### src/rtl/simd_pkg.sv
// Shared widths and the queued write-back entry for the SIMD ALU's downstream stages.
package simd_pkg;

  localparam int LANES  = 4;
  localparam int LANE_W = 32;
  localparam int DATA_W = LANES * LANE_W;
  localparam int ADDR_W = 5;

  typedef struct packed {
    logic [DATA_W-1:0] result;
    logic [ADDR_W-1:0] rd;
    logic              wen;
    logic [LANES-1:0]  lane_m;
    logic              zero;
  } wb_entry_t;

endpackage

### src/rtl/simd_wb_fifo.sv
// In-order circular buffer of write-back entries; exposes every slot so the
// owner can run a forwarding search over the pending writes.
module simd_wb_fifo
  import simd_pkg::*;
#(
  parameter  int DEPTH = 2,
  localparam int PTR_W = $clog2(DEPTH),
  localparam int CW    = PTR_W + 1
) (
  input  logic             clk,
  input  logic             rst_n,
  input  logic             push,
  input  logic             pop,
  input  wb_entry_t        din,
  output wb_entry_t        head,
  output logic [CW-1:0]    count,
  output logic [PTR_W-1:0] rd_ptr,
  output wb_entry_t        entries [DEPTH]
);

  wb_entry_t        mem [DEPTH];
  logic [PTR_W-1:0] wr_ptr;

  // NOTE: sequential state uses <= so every flop samples pre-edge values.
  always_ff @(posedge clk) begin
    if (!rst_n) begin
      rd_ptr <= '0;
      wr_ptr <= '0;
      count  <= '0;
    end else begin
      if (push) wr_ptr <= wr_ptr + 1'b1;
      if (pop)  rd_ptr <= rd_ptr + 1'b1;
      case ({push, pop})
        2'b10:   count <= count + 1'b1;
        2'b01:   count <= count - 1'b1;
        default: ;
      endcase
    end
  end

  // NOTE: storage is not reset; count gates every read, so stale slots are invisible.
  always_ff @(posedge clk) begin
    if (push) mem[wr_ptr] <= din;
  end

  assign head    = mem[rd_ptr];
  assign entries = mem;

endmodule

### src/rtl/simd_writeback_stage.sv
// Write-back stage: queues ALU results, retires them in order to the vector
// register file, and offers forwarding, a zero flag and a retired-op count.
module simd_writeback_stage
  import simd_pkg::*;
#(
  parameter int DEPTH = 2,
  parameter int CNT_W = 32
) (
  input  logic              clk,
  input  logic              rst_n,
  input  logic              in_valid,
  output logic              in_ready,
  input  logic [DATA_W-1:0] in_result,
  input  logic              in_zero,
  input  logic [ADDR_W-1:0] in_rd,
  input  logic              in_wen,
  input  logic [LANES-1:0]  in_lane_m,
  output logic              rf_we,
  output logic [ADDR_W-1:0] rf_waddr,
  output logic [DATA_W-1:0] rf_wdata,
  output logic [LANES-1:0]  rf_lane_be,
  input  logic              rf_ready,
  input  logic [ADDR_W-1:0] q_rd,
  output logic              fwd_hit,
  output logic [DATA_W-1:0] fwd_data,
  output logic [LANES-1:0]  fwd_lane_m,
  output logic              zero_flag,
  output logic [CNT_W-1:0]  retire_cnt
);

  localparam int PTR_W = $clog2(DEPTH);
  localparam int CW    = PTR_W + 1;

  wb_entry_t        in_entry, head;
  wb_entry_t        entries [DEPTH];
  logic [CW-1:0]    count;
  logic [PTR_W-1:0] rd_ptr, slot;
  logic             push, pop, head_valid;

  // Writes to x0 are demoted to non-writing ops at capture time.
  assign in_entry = '{result: in_result, rd: in_rd, wen: in_wen & (in_rd != '0),
                      lane_m: in_lane_m, zero: in_zero};

  assign in_ready   = rst_n & (count != CW'(DEPTH));
  assign push       = in_valid & in_ready;
  assign head_valid = rst_n & (count != '0);
  assign pop        = head_valid & (~head.wen | rf_ready);

  simd_wb_fifo #(.DEPTH(DEPTH)) u_fifo (
    .clk     (clk),
    .rst_n   (rst_n),
    .push    (push),
    .pop     (pop),
    .din     (in_entry),
    .head    (head),
    .count   (count),
    .rd_ptr  (rd_ptr),
    .entries (entries)
  );

  assign rf_we      = head_valid & head.wen;
  assign rf_waddr   = head.rd;
  assign rf_wdata   = head.result;
  assign rf_lane_be = head.lane_m;

  // Oldest-to-youngest scan; a later match overrides, so the youngest wins.
  always_comb begin
    // NOTE: every output gets a default first so no path infers a latch.
    fwd_hit    = 1'b0;
    fwd_data   = '0;
    fwd_lane_m = '0;
    slot       = '0;
    for (int i = 0; i < DEPTH; i++) begin
      slot = rd_ptr + PTR_W'(i);
      if ((CW'(i) < count) && entries[slot].wen && (entries[slot].rd == q_rd)) begin
        fwd_hit    = 1'b1;
        fwd_data   = entries[slot].result;
        fwd_lane_m = entries[slot].lane_m;
      end
    end
    if (!rst_n || q_rd == '0) fwd_hit = 1'b0;
  end

  always_ff @(posedge clk) begin
    if (!rst_n) begin
      zero_flag  <= 1'b0;
      retire_cnt <= '0;
    end else if (pop) begin
      zero_flag  <= head.zero;
      retire_cnt <= retire_cnt + CNT_W'(1);
    end
  end

endmodule

### config.mk
export PLATFORM = ihp-sg13g2
export DESIGN_NAME = simd_writeback_stage
export DESIGN_NICKNAME = d
export VERILOG_FILES = /design/src/rtl/simd_pkg.sv /design/src/rtl/simd_wb_fifo.sv /design/src/rtl/simd_writeback_stage.sv
export SDC_FILE = /design/constraint.sdc
export NUM_CORES = 1
export LEC_CHECK = 0
export ABC_AREA = 0
export CORE_MARGIN = 20
export CORE_UTILIZATION = 46
export DETAILED_ROUTE_END_ITERATION = 12
export DONT_BUFFER_PORTS = 1
export PLACE_DENSITY = 0.72
export SKIP_CTS_REPAIR_TIMING = 1
export SLEW_MARGIN = 10
export SYNTH_ARGS = -nofsm -noshare
export SYNTH_HDL_FRONTEND = slang
export SYNTH_SLANG_ARGS = --single-unit
### constraint.sdc
create_clock -name clk -period 2.6 [get_ports clk]
set_input_delay 0.13 -clock clk [delete_from_list [all_inputs] [get_ports clk]]
set_output_delay 0.13 -clock clk [all_outputs]
set_load 0.005 [all_outputs]
After elaboration in Yosys (flattened, before gate mapping):

Cells that the tools add are included.
Widths: inputs -> output; s select.

* bits in registers: 315
* input port bits: 148
* output and inout port bits: 305
* logic and storage cells: 70

* add/sub/neg operators: 5
* $lt $le $gt $ge: 6
* equal/unequal tests: 5
* mux-type cells: 17
* bitwise operators: 11
* reductions and logical operators: 11

Operators with widths (number)
* $mux 139: 7
* $bwmux 278: 1
* $mux 128: 2
* $demux 139 s1: 1
* $add 32x1->32 const B: 1
* $eq 5x5->1: 2
* $mux 4: 2
* $and 1x1->1: 6
* $ge 2x2->1 const B: 3
* $not 1->2: 3
* $logic_and 1x1->1: 5
* $logic_not 5->1: 1
* $reduce_bool 5->1: 1
* $lt 1x2->1 const A: 2
* $pmux 2 s2: 1
* $reduce_bool 2->1: 2
* $mux 1: 3
* $add 1x1->1 const B: 2
* $add 2x1->2 const B: 1
* $eq 2x1->1 const B: 1
* $eq 2x2->1 const B: 1
* $lt 2x1->1 const B: 1
* $ne 2x2->1 const B: 1
* $sub 2x1->2 const B: 1
* other kinds (4): 4

Logic depth before layout (Yosys ltp):

Gate-level depths: netlist (run 1).

* word-level depth: 9
* gate-level depth with buffers: 11
* depth with buffers taken out: 6

Hierarchy:

Synthesis (run 1) repeated with hierarchy kept, for this count alone.

* cells, all modules: 1755
* area, all modules: 34076.7 µm²

By module, submodules not included
* simd_wb_fifo: times used 1, cells each 764, area each 23140.8 µm², seq. area each 13814.8 µm²
* simd_writeback_stage: times used 1, cells each 991, area each 10935.9 µm², seq. area each 1616.6 µm²

Worst setup path before layout (run 1):

Ideal clock, no wire load.

* path kind: register to output
* start: register u_fifo.rd_ptr
* end: output fwd_data[101]
* data arrival time: 1.266 ns
* path slack: 1.204 ns
* stages on the path, launching flop included: 10
* cell sequence: dfrbpq_1 > buf_8 > mux2_1 > xnor2_1 > and4_1 > buf_8 > buf_4 > buf_2 > and3_1 > mux4_1

RTL lines
* start: declaration: RTL line simd_wb_fifo.sv:17 `output logic [PTR_W-1:0] rd_ptr,`
* start signal: assignment: RTL line simd_wb_fifo.sv:32 `if (pop) rd_ptr <= rd_ptr + 1'b1;`
* end: declaration: RTL line simd_writeback_stage.sv:25 `output logic [DATA_W-1:0] fwd_data,`

Worst setup path after layout (run 1):

* start: register u_fifo.rd_ptr
* end: output fwd_data[56]

* cells in the longest elaborated chain, start to end: 8
* elaborated cells between the ends (all ways): 17
* those cells by class: add/sub (1); eq/ne (2); mux (8); bitwise (2); reduce/logical (4)

Ends and longest elaborated chain
* $add 1x1->1 / $not 1->2 (equally long branches): RTL line simd_writeback_stage.sv:74, simd_writeback_stage.sv:75, simd_writeback_stage.sv:77
* $not 1->2 (not written as such) / $mux 139 (equally long branches): RTL line simd_writeback_stage.sv:75, simd_writeback_stage.sv:77
* $mux 139, on equally long branches
* $mux 139
* $mux 139, or another cell as far along
* $eq 5x5->1 / $logic_and 1x1->1 (equally long branches): RTL line simd_writeback_stage.sv:75 `if ((CW'(i) < count) && entries[slot].wen && (entries[slot].rd == q_rd)) begin`
* $logic_and 1x1->1 / $mux 128 (equally long branches): RTL line simd_writeback_stage.sv:75
* $mux 128 (*): RTL line simd_writeback_stage.sv:75

Mark *: on every way between the ends. The rest lies on a longest branch, timed or not. The select of a mux whose other input is x is not followed.

==> flow_metrics.tcl, run 1 <==
set metrics [dict create \
    start_util_pct 46.7 \
    syn_inst 1734 \
    synth-simple-area-share_pct 13.5 \
    crit_required_ns 2.47 \
    overflow 0 \
    worstHoldPathCells 3 \
    synth-xor-area-share_pct 1.65 \
    critPathLaunchType "register" \
    hold_viol 0 \
    area_delta_synth_final_pct 17.1 \
    switchingPower_mw 3.14 \
    synth_top_area_share_pct 42.8 \
    finalCritPeriodShare_pct 90.4 \
    cts_tree "done" \
    yosysMostFrequentCell "mux2_1" \
    rows 73 \
    swShare_pct 20.8 \
    synth_comb_area_leader "multiplexers" \
    power_density_mw_per_mm2 358 \
    clock_path_buffers 3 \
    drive_gt1_share_pct 3.93 \
    firstDrtPassIters 4 \
    syn_area_mm2 0.0360 \
    cts-root-buf "buf_16" \
    multiInputGateArea_mm2 0.0177 \
    synth_ff_type "dfrbpq_1" \
    synth_mux_area_share_pct 32.1 \
    grt_max_degree 9 \
    grt_pass1_wl_um 117000 \
    cts-buffers-inserted 49 \
    seq_area_frac_synth_pct 42.8 \
    period_minus_slack_ns 2.35 \
    vias_per_cell 6.55 \
    wl_um 83700 \
    nWellTaps 0 \
    die_area_mm2 0.102 \
    register_area_mm2 0.0154 \
    drt-initial-drc-count 779 \
    path_class "reg -> out" \
    p_int_mw 11.9 \
    ir_drop_mv 4.08 \
    fanout_violations 0 \
    ys_warn_count 1 \
    insertion_delay_ns 0.27 \
    hold_path_class "in -> reg" \
    n_antenna_cell 0 \
    clock-sinks 315 \
    nNetsFinal 2339 \
    tightest_slew_ns 0.436 \
    p_leak_nw 2490 \
    p_seq_share_pct 56.5 \
    p_clk_share_pct 28.4 \
    combPwrFrac_pct 15.1 \
    synth-compound-area-share_pct 2.04 \
    grt_pass1_vias 13900 \
    cp-end-kind "primary output" \
    cts-htree-levels 3 \
    synth.largest_area_cell "dfrbpq_1" \
    slew-limit-headroom_pct 82.6 \
    synthDistinctLibCells 32 \
    portBuffers 0 \
    route.vias.total 14300 \
    yosys-top-cells-count "mux2_1, dfrbpq_1, and3_1, buf_1, mux4_1" \
    power_mw 15.1 \
    finalSetupTns_ns 0 \
    track_usage_pct 10.1 \
    postSynthAreaPerCell_um2 20.8 \
    maxSlewViolCount 0 \
    grt_antenna_before_repair 0 \
    ff2ff_path_depth 7 \
    status "finished, final reports clean" \
    setup_viol 0 \
    drc 0 \
    ioPinCount 453 \
    ys_ff_latch 315 \
    fmax_ghz 0.425 \
    place.gp.congestion 0.594 \
    synth_area_leaders "dfrbpq_1, mux2_1, mux4_1" \
    finalClockSkew_ns 0.00630 \
    die_x_um 320 \
    clk_transition_reported_paths_ns 0.02 \
    die_y_um 320 \
    rsz0062_at_grt "false" \
    final.fill_count 3936 \
    dp_hpwl_um 66200 \
    arrival_ns 2.22 \
    max-cap-violations 0 \
    coreArea_mm2 0.0771 \
    ant_nets 0 \
    wire_per_inst_um 38.2 \
    crit_fanout 8 \
]
## critical path, stage by stage, from the launching register on
cell,delay (ns)
dfrbpq_2,0.24
buf_2,0.15
buf_1,0.13
mux2_1,0.19
xnor2_1,0.11
and4_1,0.20
buf_4,0.15
buf_1,0.18
buf_1,0.20
nand4_1,0.17
a22oi_1,0.24
## cells in the final DEF, fill, tap and decap left out, types with 15 or more instances in the layout
cell           count
inv_1             15
buf_1            234
nand3_1           31
and3_1           208
xnor2_1           29
a21oi_1           47
and2_1            25
mux4_1           103
nand4_1           62
dfrbpq_1         314
buf_2             23
nand2_1           44
a22oi_1           18
mux2_1           420
nor2_1            38
tiehi            315
dlygate4sd3_1    141
buf_16            50
## per-layer routing
| metal | up-vias | track usage (%) | routed length (um) |
|---|---|---|---|
| Metal5 | - | 0 | 53 |
| Metal1 | 7186 | - | - |
| Metal4 | 4 | 0.121 | 2640 |
| Metal3 | 365 | 16.4 | 37400 |
| Metal2 | 6788 | 24.9 | 43600 |
## state kept, by name (all words and copies together), names as in the netlist
| register | count |
|---|---|
| zero_flag | 1 |
| u_fifo.wr_ptr | 1 |
| u_fifo.rd_ptr | 1 |
| u_fifo.entries | 278 |
| u_fifo.count | 2 |
| retire_cnt | 32 |
## area by class of cell
type | instances | area share, %
clock buffer | 50 | 5.38
inverter | 15 | 0.194
multi-input combinational | 1089 | 42.1
sequential | 315 | 36.6
tie | 315 | 5.42
timing repair buffer | 406 | 10.3
## per-stage QoR
stage          util, %  setup WS, ns  std cells  cell area, um2  hold slack, ns
2_1_floorplan        -          1.20       2048           38300           0.258
3_3_place_gp      48.8         0.510       1999           37600           0.220
3_5_place_dp      48.8         0.417       1999           37600           0.219
4_1_cts           51.7        0.0717       2049           39900          -0.114
5_1_grt           54.7        0.0266       2190           42200         0.00362
6_report          54.7         0.249       2190           42200          0.0403
## power groups by stage
stage               Sequential [mW]  Clock (mW)  Combinational, mW
floorplan                      8.29           0               1.83
global placement               8.50           0               2.06
detailed placement             8.56           0               2.10
CTS                            8.52        4.34               2.12
global route                   8.63        4.50               2.45
finish                         8.52        4.29               2.28
## kinds of logic (layout without fill, tap and decap cells)
group | count (synthesis) | after routing
muxes | 523 | 523
and+or+nand+nor | 449 | 449
buffers and inverters | 329 | 471
DFF | 315 | 315
AOI/OAI and AO/OA | 76 | 76
xor gates and xnor gates | 41 | 41
other | 1 | 315
## worst paths after layout
kind	endpoint	slack, ns	from
worst max register to register	retire_cnt[27]	0.82	retire_cnt[2]
worst max-delay path	fwd_data[56]	0.25	u_fifo.rd_ptr
worst min-delay path	u_fifo.wr_ptr	0.04	in_valid
worst min register to register	u_fifo.entries[5]	0.30	u_fifo.entries[5]
No activity file was read; power rests on OpenSTA's default activity.
==> inputs of run 2 (changes only) <==
--- a/config.mk
+++ b/config.mk
@@ -5,12 +5,13 @@
 export SDC_FILE = /design/constraint.sdc
 export NUM_CORES = 1
 export LEC_CHECK = 0
-export ABC_AREA = 0
+export ABC_AREA = 1
 export CORE_MARGIN = 20
 export CORE_UTILIZATION = 46
 export DETAILED_ROUTE_END_ITERATION = 12
 export DONT_BUFFER_PORTS = 1
-export PLACE_DENSITY = 0.72
+export MAX_ROUTING_LAYER = Metal4
+export PLACE_DENSITY = 0.73
 export SKIP_CTS_REPAIR_TIMING = 1
 export SLEW_MARGIN = 10
 export SYNTH_ARGS = -nofsm -noshare
==> flow_metrics.tcl, run 2 <==
set metrics [dict create \
    critPathMaxStageDelay_ns 0.22 \
    wire_per_inst_um 27.7 \
    largest_register_ffs 278 \
    maxSlewViolCount 0 \
    route.layer.metal2.wl_um 37800 \
    arrival_ns 2.19 \
    fanout_violations 0 \
    route.metal4.wl_um 4110 \
    path_class "reg -> out" \
    rr_startpoint "u_fifo.rd_ptr" \
    ant_nets 0 \
    postSynthAreaPerCell_um2 14.5 \
    firstDrtPassIters 5 \
    synth_area_leaders "dfrbpq_1, o21ai_1, nand2_1" \
    ys_warn_count 1 \
    ioPinCount 453 \
    coreArea_mm2 0.0689 \
    ys_ff_latch 315 \
    crit_slowest_cell "dfrbpq_1" \
    register_area_mm2 0.0154 \
    track_usage_pct 13.6 \
    die_y_um 304 \
    crit_required_ns 2.47 \
    rows 69 \
    power_mw 15.9 \
    seq_area_frac_synth_pct 48.0 \
    max-cap-violations 0 \
    synth_ff_type "dfrbpq_1" \
    final.fill_count 3689 \
    drt-initial-drc-count 864 \
    p_leak_nw 2140 \
    final_cells 2679 \
    placed_cell_area_mm2 0.0340 \
    start_util_pct 46.7 \
    placed_cells 2489 \
    place.gp.congestion 0.750 \
    crit_fanout 8 \
    grt_antenna_before_repair 0 \
    cp_cell_sequence "buf_1 -> buf_2 -> buf_1 -> buf_1 -> buf_1 -> buf_1 -> buf_1 -> buf_1 -> nand2_1 -> o21ai_1 -> nand3_1 -> o21ai_1" \
    worstHoldStart "in_rd[3]" \
    yosys-top-cells-count "o21ai_1, nand2_1, dfrbpq_1" \
    grt_pass1_wl_um 107000 \
    vias_per_cell 5.94 \
    n_antenna_cell 0 \
    syn_inst 2225 \
    ir_drop_mv 14.5 \
    grt_max_degree 10 \
    status "finished, final reports clean" \
    dp_hpwl_um 60000 \
    synth.largest_area_cell "dfrbpq_1" \
    cts_tree "done" \
    clk_transition_reported_paths_ns 0.03 \
    period_minus_slack_ns 2.32 \
    fmax_ghz 0.430 \
    metal3WireLength_um 32400 \
    die_x_um 304 \
    wl_um 74200 \
    drc 0 \
    portBuffers 0 \
    finalClockSkew_ns 0.00651 \
    routed.top_layer "Metal4" \
    postLayoutCellArea_mm2 0.0384 \
    cts-htree-levels 3 \
    drive_gt1_share_pct 3.21 \
    cp-end-kind "primary output" \
    yosysMostFrequentCell "o21ai_1" \
    reg2reg_setup_slack_ns 0.58 \
    synthDistinctLibCells 31 \
    route.vias.total 15900 \
    slew-limit-headroom_pct 87.7 \
    critPathLaunchType "register" \
    insertion_delay_ns 0.32 \
    clock_path_buffers 3 \
    syn_area_mm2 0.0322 \
    overflow 0 \
    cts-root-buf "buf_8" \
    synth_top_area_share_pct 48.0 \
    crit_top_cell "buf_1" \
    grt_pass1_vias 14700 \
    finalCritPeriodShare_pct 89.4 \
    power_density_mw_per_mm2 413 \
    nNetsFinal 2828 \
    dp_slack_ns 0.525 \
    setup_viol 0 \
    worst_slack_ns 0.276 \
    finalSetupTns_ns 0 \
    layout_common_cells "o21ai_1, nand2_1, dfrbpq_1, tiehi, buf_1" \
    multiInputGateArea_mm2 0.0134 \
    die_area_mm2 0.0927 \
    crit_start "u_fifo.rd_ptr" \
    cts-buffers-inserted 49 \
    hold_viol 0 \
    nWellTaps 0 \
    layout_commonest_cell "o21ai_1" \
    tightest_slew_ns 0.308 \
    area_delta_synth_final_pct 19.5 \
    clock-sinks 315 \
    hold_path_class "in -> reg" \
]
run 2: metrics by stage:
step | hold slack, ns | util, %
floorplan | 0.229 | -
global placement | 0.231 | 49.4
detailed placement | 0.234 | 49.4
CTS | -0.141 | 52.5
global route | 0.0325 | 55.8
finish | 0.0819 | 55.8
run 2: logic make-up after synthesis:
kind of cell    after synthesis  synth area share (%)
xor+xnor                      8                 0.361
compound gates              595                  16.8
other cells                   1                0.0226
mux                         123                  6.94
simple gates                691                  17.5
flops                       315                  48.0
buf+inv                     492                  10.3
run 2: final timing paths:
kind | to | depth (start not counted)
max | fwd_data[28] | 12
min | u_fifo.entries[144] | 4
max reg2reg | retire_cnt[29] | 13
min reg2reg | u_fifo.entries[139] | 2
run 2: per-layer routing:
layer / vias up / track usage [%]
Metal1: 8059 / -
Metal5: - / -
Metal4: 0 / 0.225
Metal2: 7288 / 24.3
Metal3: 561 / 15.8
run 2: cell type report:
type	instances	share of cell area, %
sequential	315	40.2
multi-input combinational	1417	34.9
timing repair buffer	391	10.9
tie	315	5.95
clock buffer	50	5.39
inverter	191	2.74
run 2: power by group:
group | switching [mW] | internal, mW
Clock | 1.40 | 2.54
Sequential | 0.543 | 8.34
Combinational | 1.76 | 1.29
run 2: worst max-delay path: cells and delay by family (launching register included):
kind / cells / cell delay, ns
buffers and inverters: 8 / 1.23
and+or+nand+nor: 2 / 0.23
DFF: 1 / 0.22
AOI/OAI and AO/OA: 2 / 0.18
==> inputs of run 3 (changes only) <==
--- a/config.mk
+++ b/config.mk
@@ -5,13 +5,14 @@
 export SDC_FILE = /design/constraint.sdc
 export NUM_CORES = 1
 export LEC_CHECK = 0
-export ABC_AREA = 1
+export ABC_AREA = 0
+export CAP_MARGIN = 25
 export CORE_MARGIN = 20
-export CORE_UTILIZATION = 46
+export CORE_UTILIZATION = 65
 export DETAILED_ROUTE_END_ITERATION = 12
 export DONT_BUFFER_PORTS = 1
 export MAX_ROUTING_LAYER = Metal4
-export PLACE_DENSITY = 0.73
+export PLACE_DENSITY = 0.94
 export SKIP_CTS_REPAIR_TIMING = 1
 export SLEW_MARGIN = 10
 export SYNTH_ARGS = -nofsm -noshare
==> flow_metrics.tcl, run 3 (synthesized netlist as in run 1, its figures left out) <==
set metrics [dict create \
    p_leak_nw 1160 \
    firstDrtPassIters 5 \
    n_antenna_cell 0 \
    power_mw 15.1 \
    combPwrFrac_pct 15.9 \
    start_util_pct 66.4 \
    layout_commonest_cell "mux2_1" \
    ioPinCount 453 \
    grt_max_degree 9 \
    cp_cell_sequence "buf_2 -> mux2_1 -> xnor2_1 -> and4_1 -> buf_1 -> buf_1 -> buf_2 -> and3_1 -> mux4_1" \
    route.layer.metal2.wl_um 48500 \
    layout_common_cells "mux2_1, dfrbpq_1, tiehi" \
    finalCritPeriodShare_pct 98.2 \
    wire_per_inst_um 45.4 \
    overflow 0 \
    metal3WireLength_um 41500 \
    fmax_ghz 0.392 \
    clock_path_buffers 3 \
    cts-buffers-inserted 49 \
    drt-initial-drc-count 1660 \
    power_density_mw_per_mm2 358 \
    crit_buf_inv 4 \
    p_int_mw 11.7 \
    nWellTaps 0 \
    period_minus_slack_ns 2.55 \
    maxSlewViolCount 0 \
    grt_pass1_vias 14500 \
    crit_fanout 8 \
    final.fill_count 1752 \
    gr-usage-metal4_pct 1.30 \
    cts-root-buf "buf_8" \
    route.vias.total 16600 \
    holdWs_ns 0.0306 \
    coreArea_mm2 0.0542 \
    cts_tree "done" \
    area_delta_synth_final_pct 16.7 \
    rsz0062_at_grt "true" \
    cp-end-kind "primary output" \
    die_x_um 275 \
    slew-limit-headroom_pct 77.3 \
    die_area_mm2 0.0758 \
    swShare_pct 22.3 \
    clk_transition_reported_paths_ns 0.03 \
    hold_viol 0 \
    die_y_um 275 \
    drc 0 \
    grt.metal2_usage_pct 35.4 \
    place.gp.congestion 0.777 \
    critPathMaxStageDelay_ns 0.30 \
    switchingPower_mw 3.36 \
    status "finished, final reports clean" \
    metal3_usage_pct 21.6 \
    fanout_violations 0 \
    track_usage_pct 19.6 \
    vias_per_cell 7.60 \
    ant_nets 0 \
    portBuffers 0 \
    crit_cells 9 \
    p_seq_share_pct 57.5 \
    reg2reg_setup_slack_ns 0.52 \
    max-cap-violations 0 \
    setup_viol 0 \
    p_clk_share_pct 26.6 \
    grt_busiest_layer "Metal2" \
    ir_drop_mv 9.27 \
    finalSetupTns_ns 0 \
    path_delay_family "buffers and inverters" \
    insertion_delay_ns 0.31 \
    clock-sinks 315 \
    rows 61 \
    path_class "reg -> out" \
    grt_pass1_wl_um 123000 \
    worstHoldPathCells 2 \
    cts-htree-levels 3 \
    route.metal4.wl_um 9120 \
    arrival_ns 2.42 \
    grt_antenna_before_repair 0 \
    critPathLaunchType "register" \
    dp_hpwl_um 65700 \
    crit_required_ns 2.47 \
    finalClockSkew_ns 0.00670 \
    drive_gt1_share_pct 4.49 \
    hold_path_class "in -> reg" \
    ff2ff_path_depth 8 \
    largest_register_ffs 278 \
    tightest_slew_ns 0.570 \
    wl_um 99100 \
    crit_slowest_cell "dfrbpq_1" \
    nNetsFinal 2333 \
]
-- run 3: stage by stage --
stage,instance area (um2),cells,worst slack [ns],utilization [%]
floorplan,38300,2048,1.20,-
global placement,37600,1991,0.543,69.3
detailed placement,37600,1992,0.351,69.3
CTS,39700,2042,-0.0139,73.2
global route,42000,2184,-0.108,77.5
finish,42000,2184,0.0477,77.5
-- run 3: worst paths after layout --
check                startpoint              to
setup reg to reg  u_fifo.rd_ptr  retire_cnt[31]
hold / removal            rst_n   retire_cnt[6]
hold reg to reg   u_fifo.wr_ptr   u_fifo.wr_ptr
setup / recovery  u_fifo.rd_ptr   fwd_data[123]
-- run 3: routing by layer --
| layer | vias to the layer above | share of wire (%) |
|---|---|---|
| Metal4 | 0 | 9.2 |
| Metal2 | 8238 | 49 |
| Metal1 | 7174 | - |
| Metal3 | 1182 | 42 |
| Metal5 | - | 0 |
-- run 3: area by class of cell --
type                            instances  area, um2  share of cell area, %
Inverter                               15       81.6                  0.194
Timing Repair Buffer                  400       4390                   10.5
Sequential cell                       315      15400                   36.7
Tie cell                              315       2290                   5.44
Clock buffer                           50       2070                   4.93
Multi-Input combinational cell       1089      17700                   42.2
-- run 3: power by group through the flow --
| stage | sequential [mW] | clock, mW | combinational (mW) |
|---|---|---|---|
| 2_1_floorplan | 8.29 | 0 | 1.83 |
| 3_3_place_gp | 8.49 | 0 | 2.01 |
| 3_5_place_dp | 8.59 | 0 | 2.08 |
| 4_1_cts | 8.56 | 3.97 | 2.11 |
| 5_1_grt | 8.72 | 4.17 | 2.52 |
| 6_report | 8.66 | 4.00 | 2.39 |
-- run 3: worst reg2reg max path, stage by stage, from the launching register on --
cell and delay, ns:
dfrbpq_1 0.30, buf_4 0.22, mux2_1 0.24, a21oi_2 0.13
nand4_1 0.40, buf_1 0.22, nor4_2 0.23, a21o_1 0.16
a21oi_1 0.06
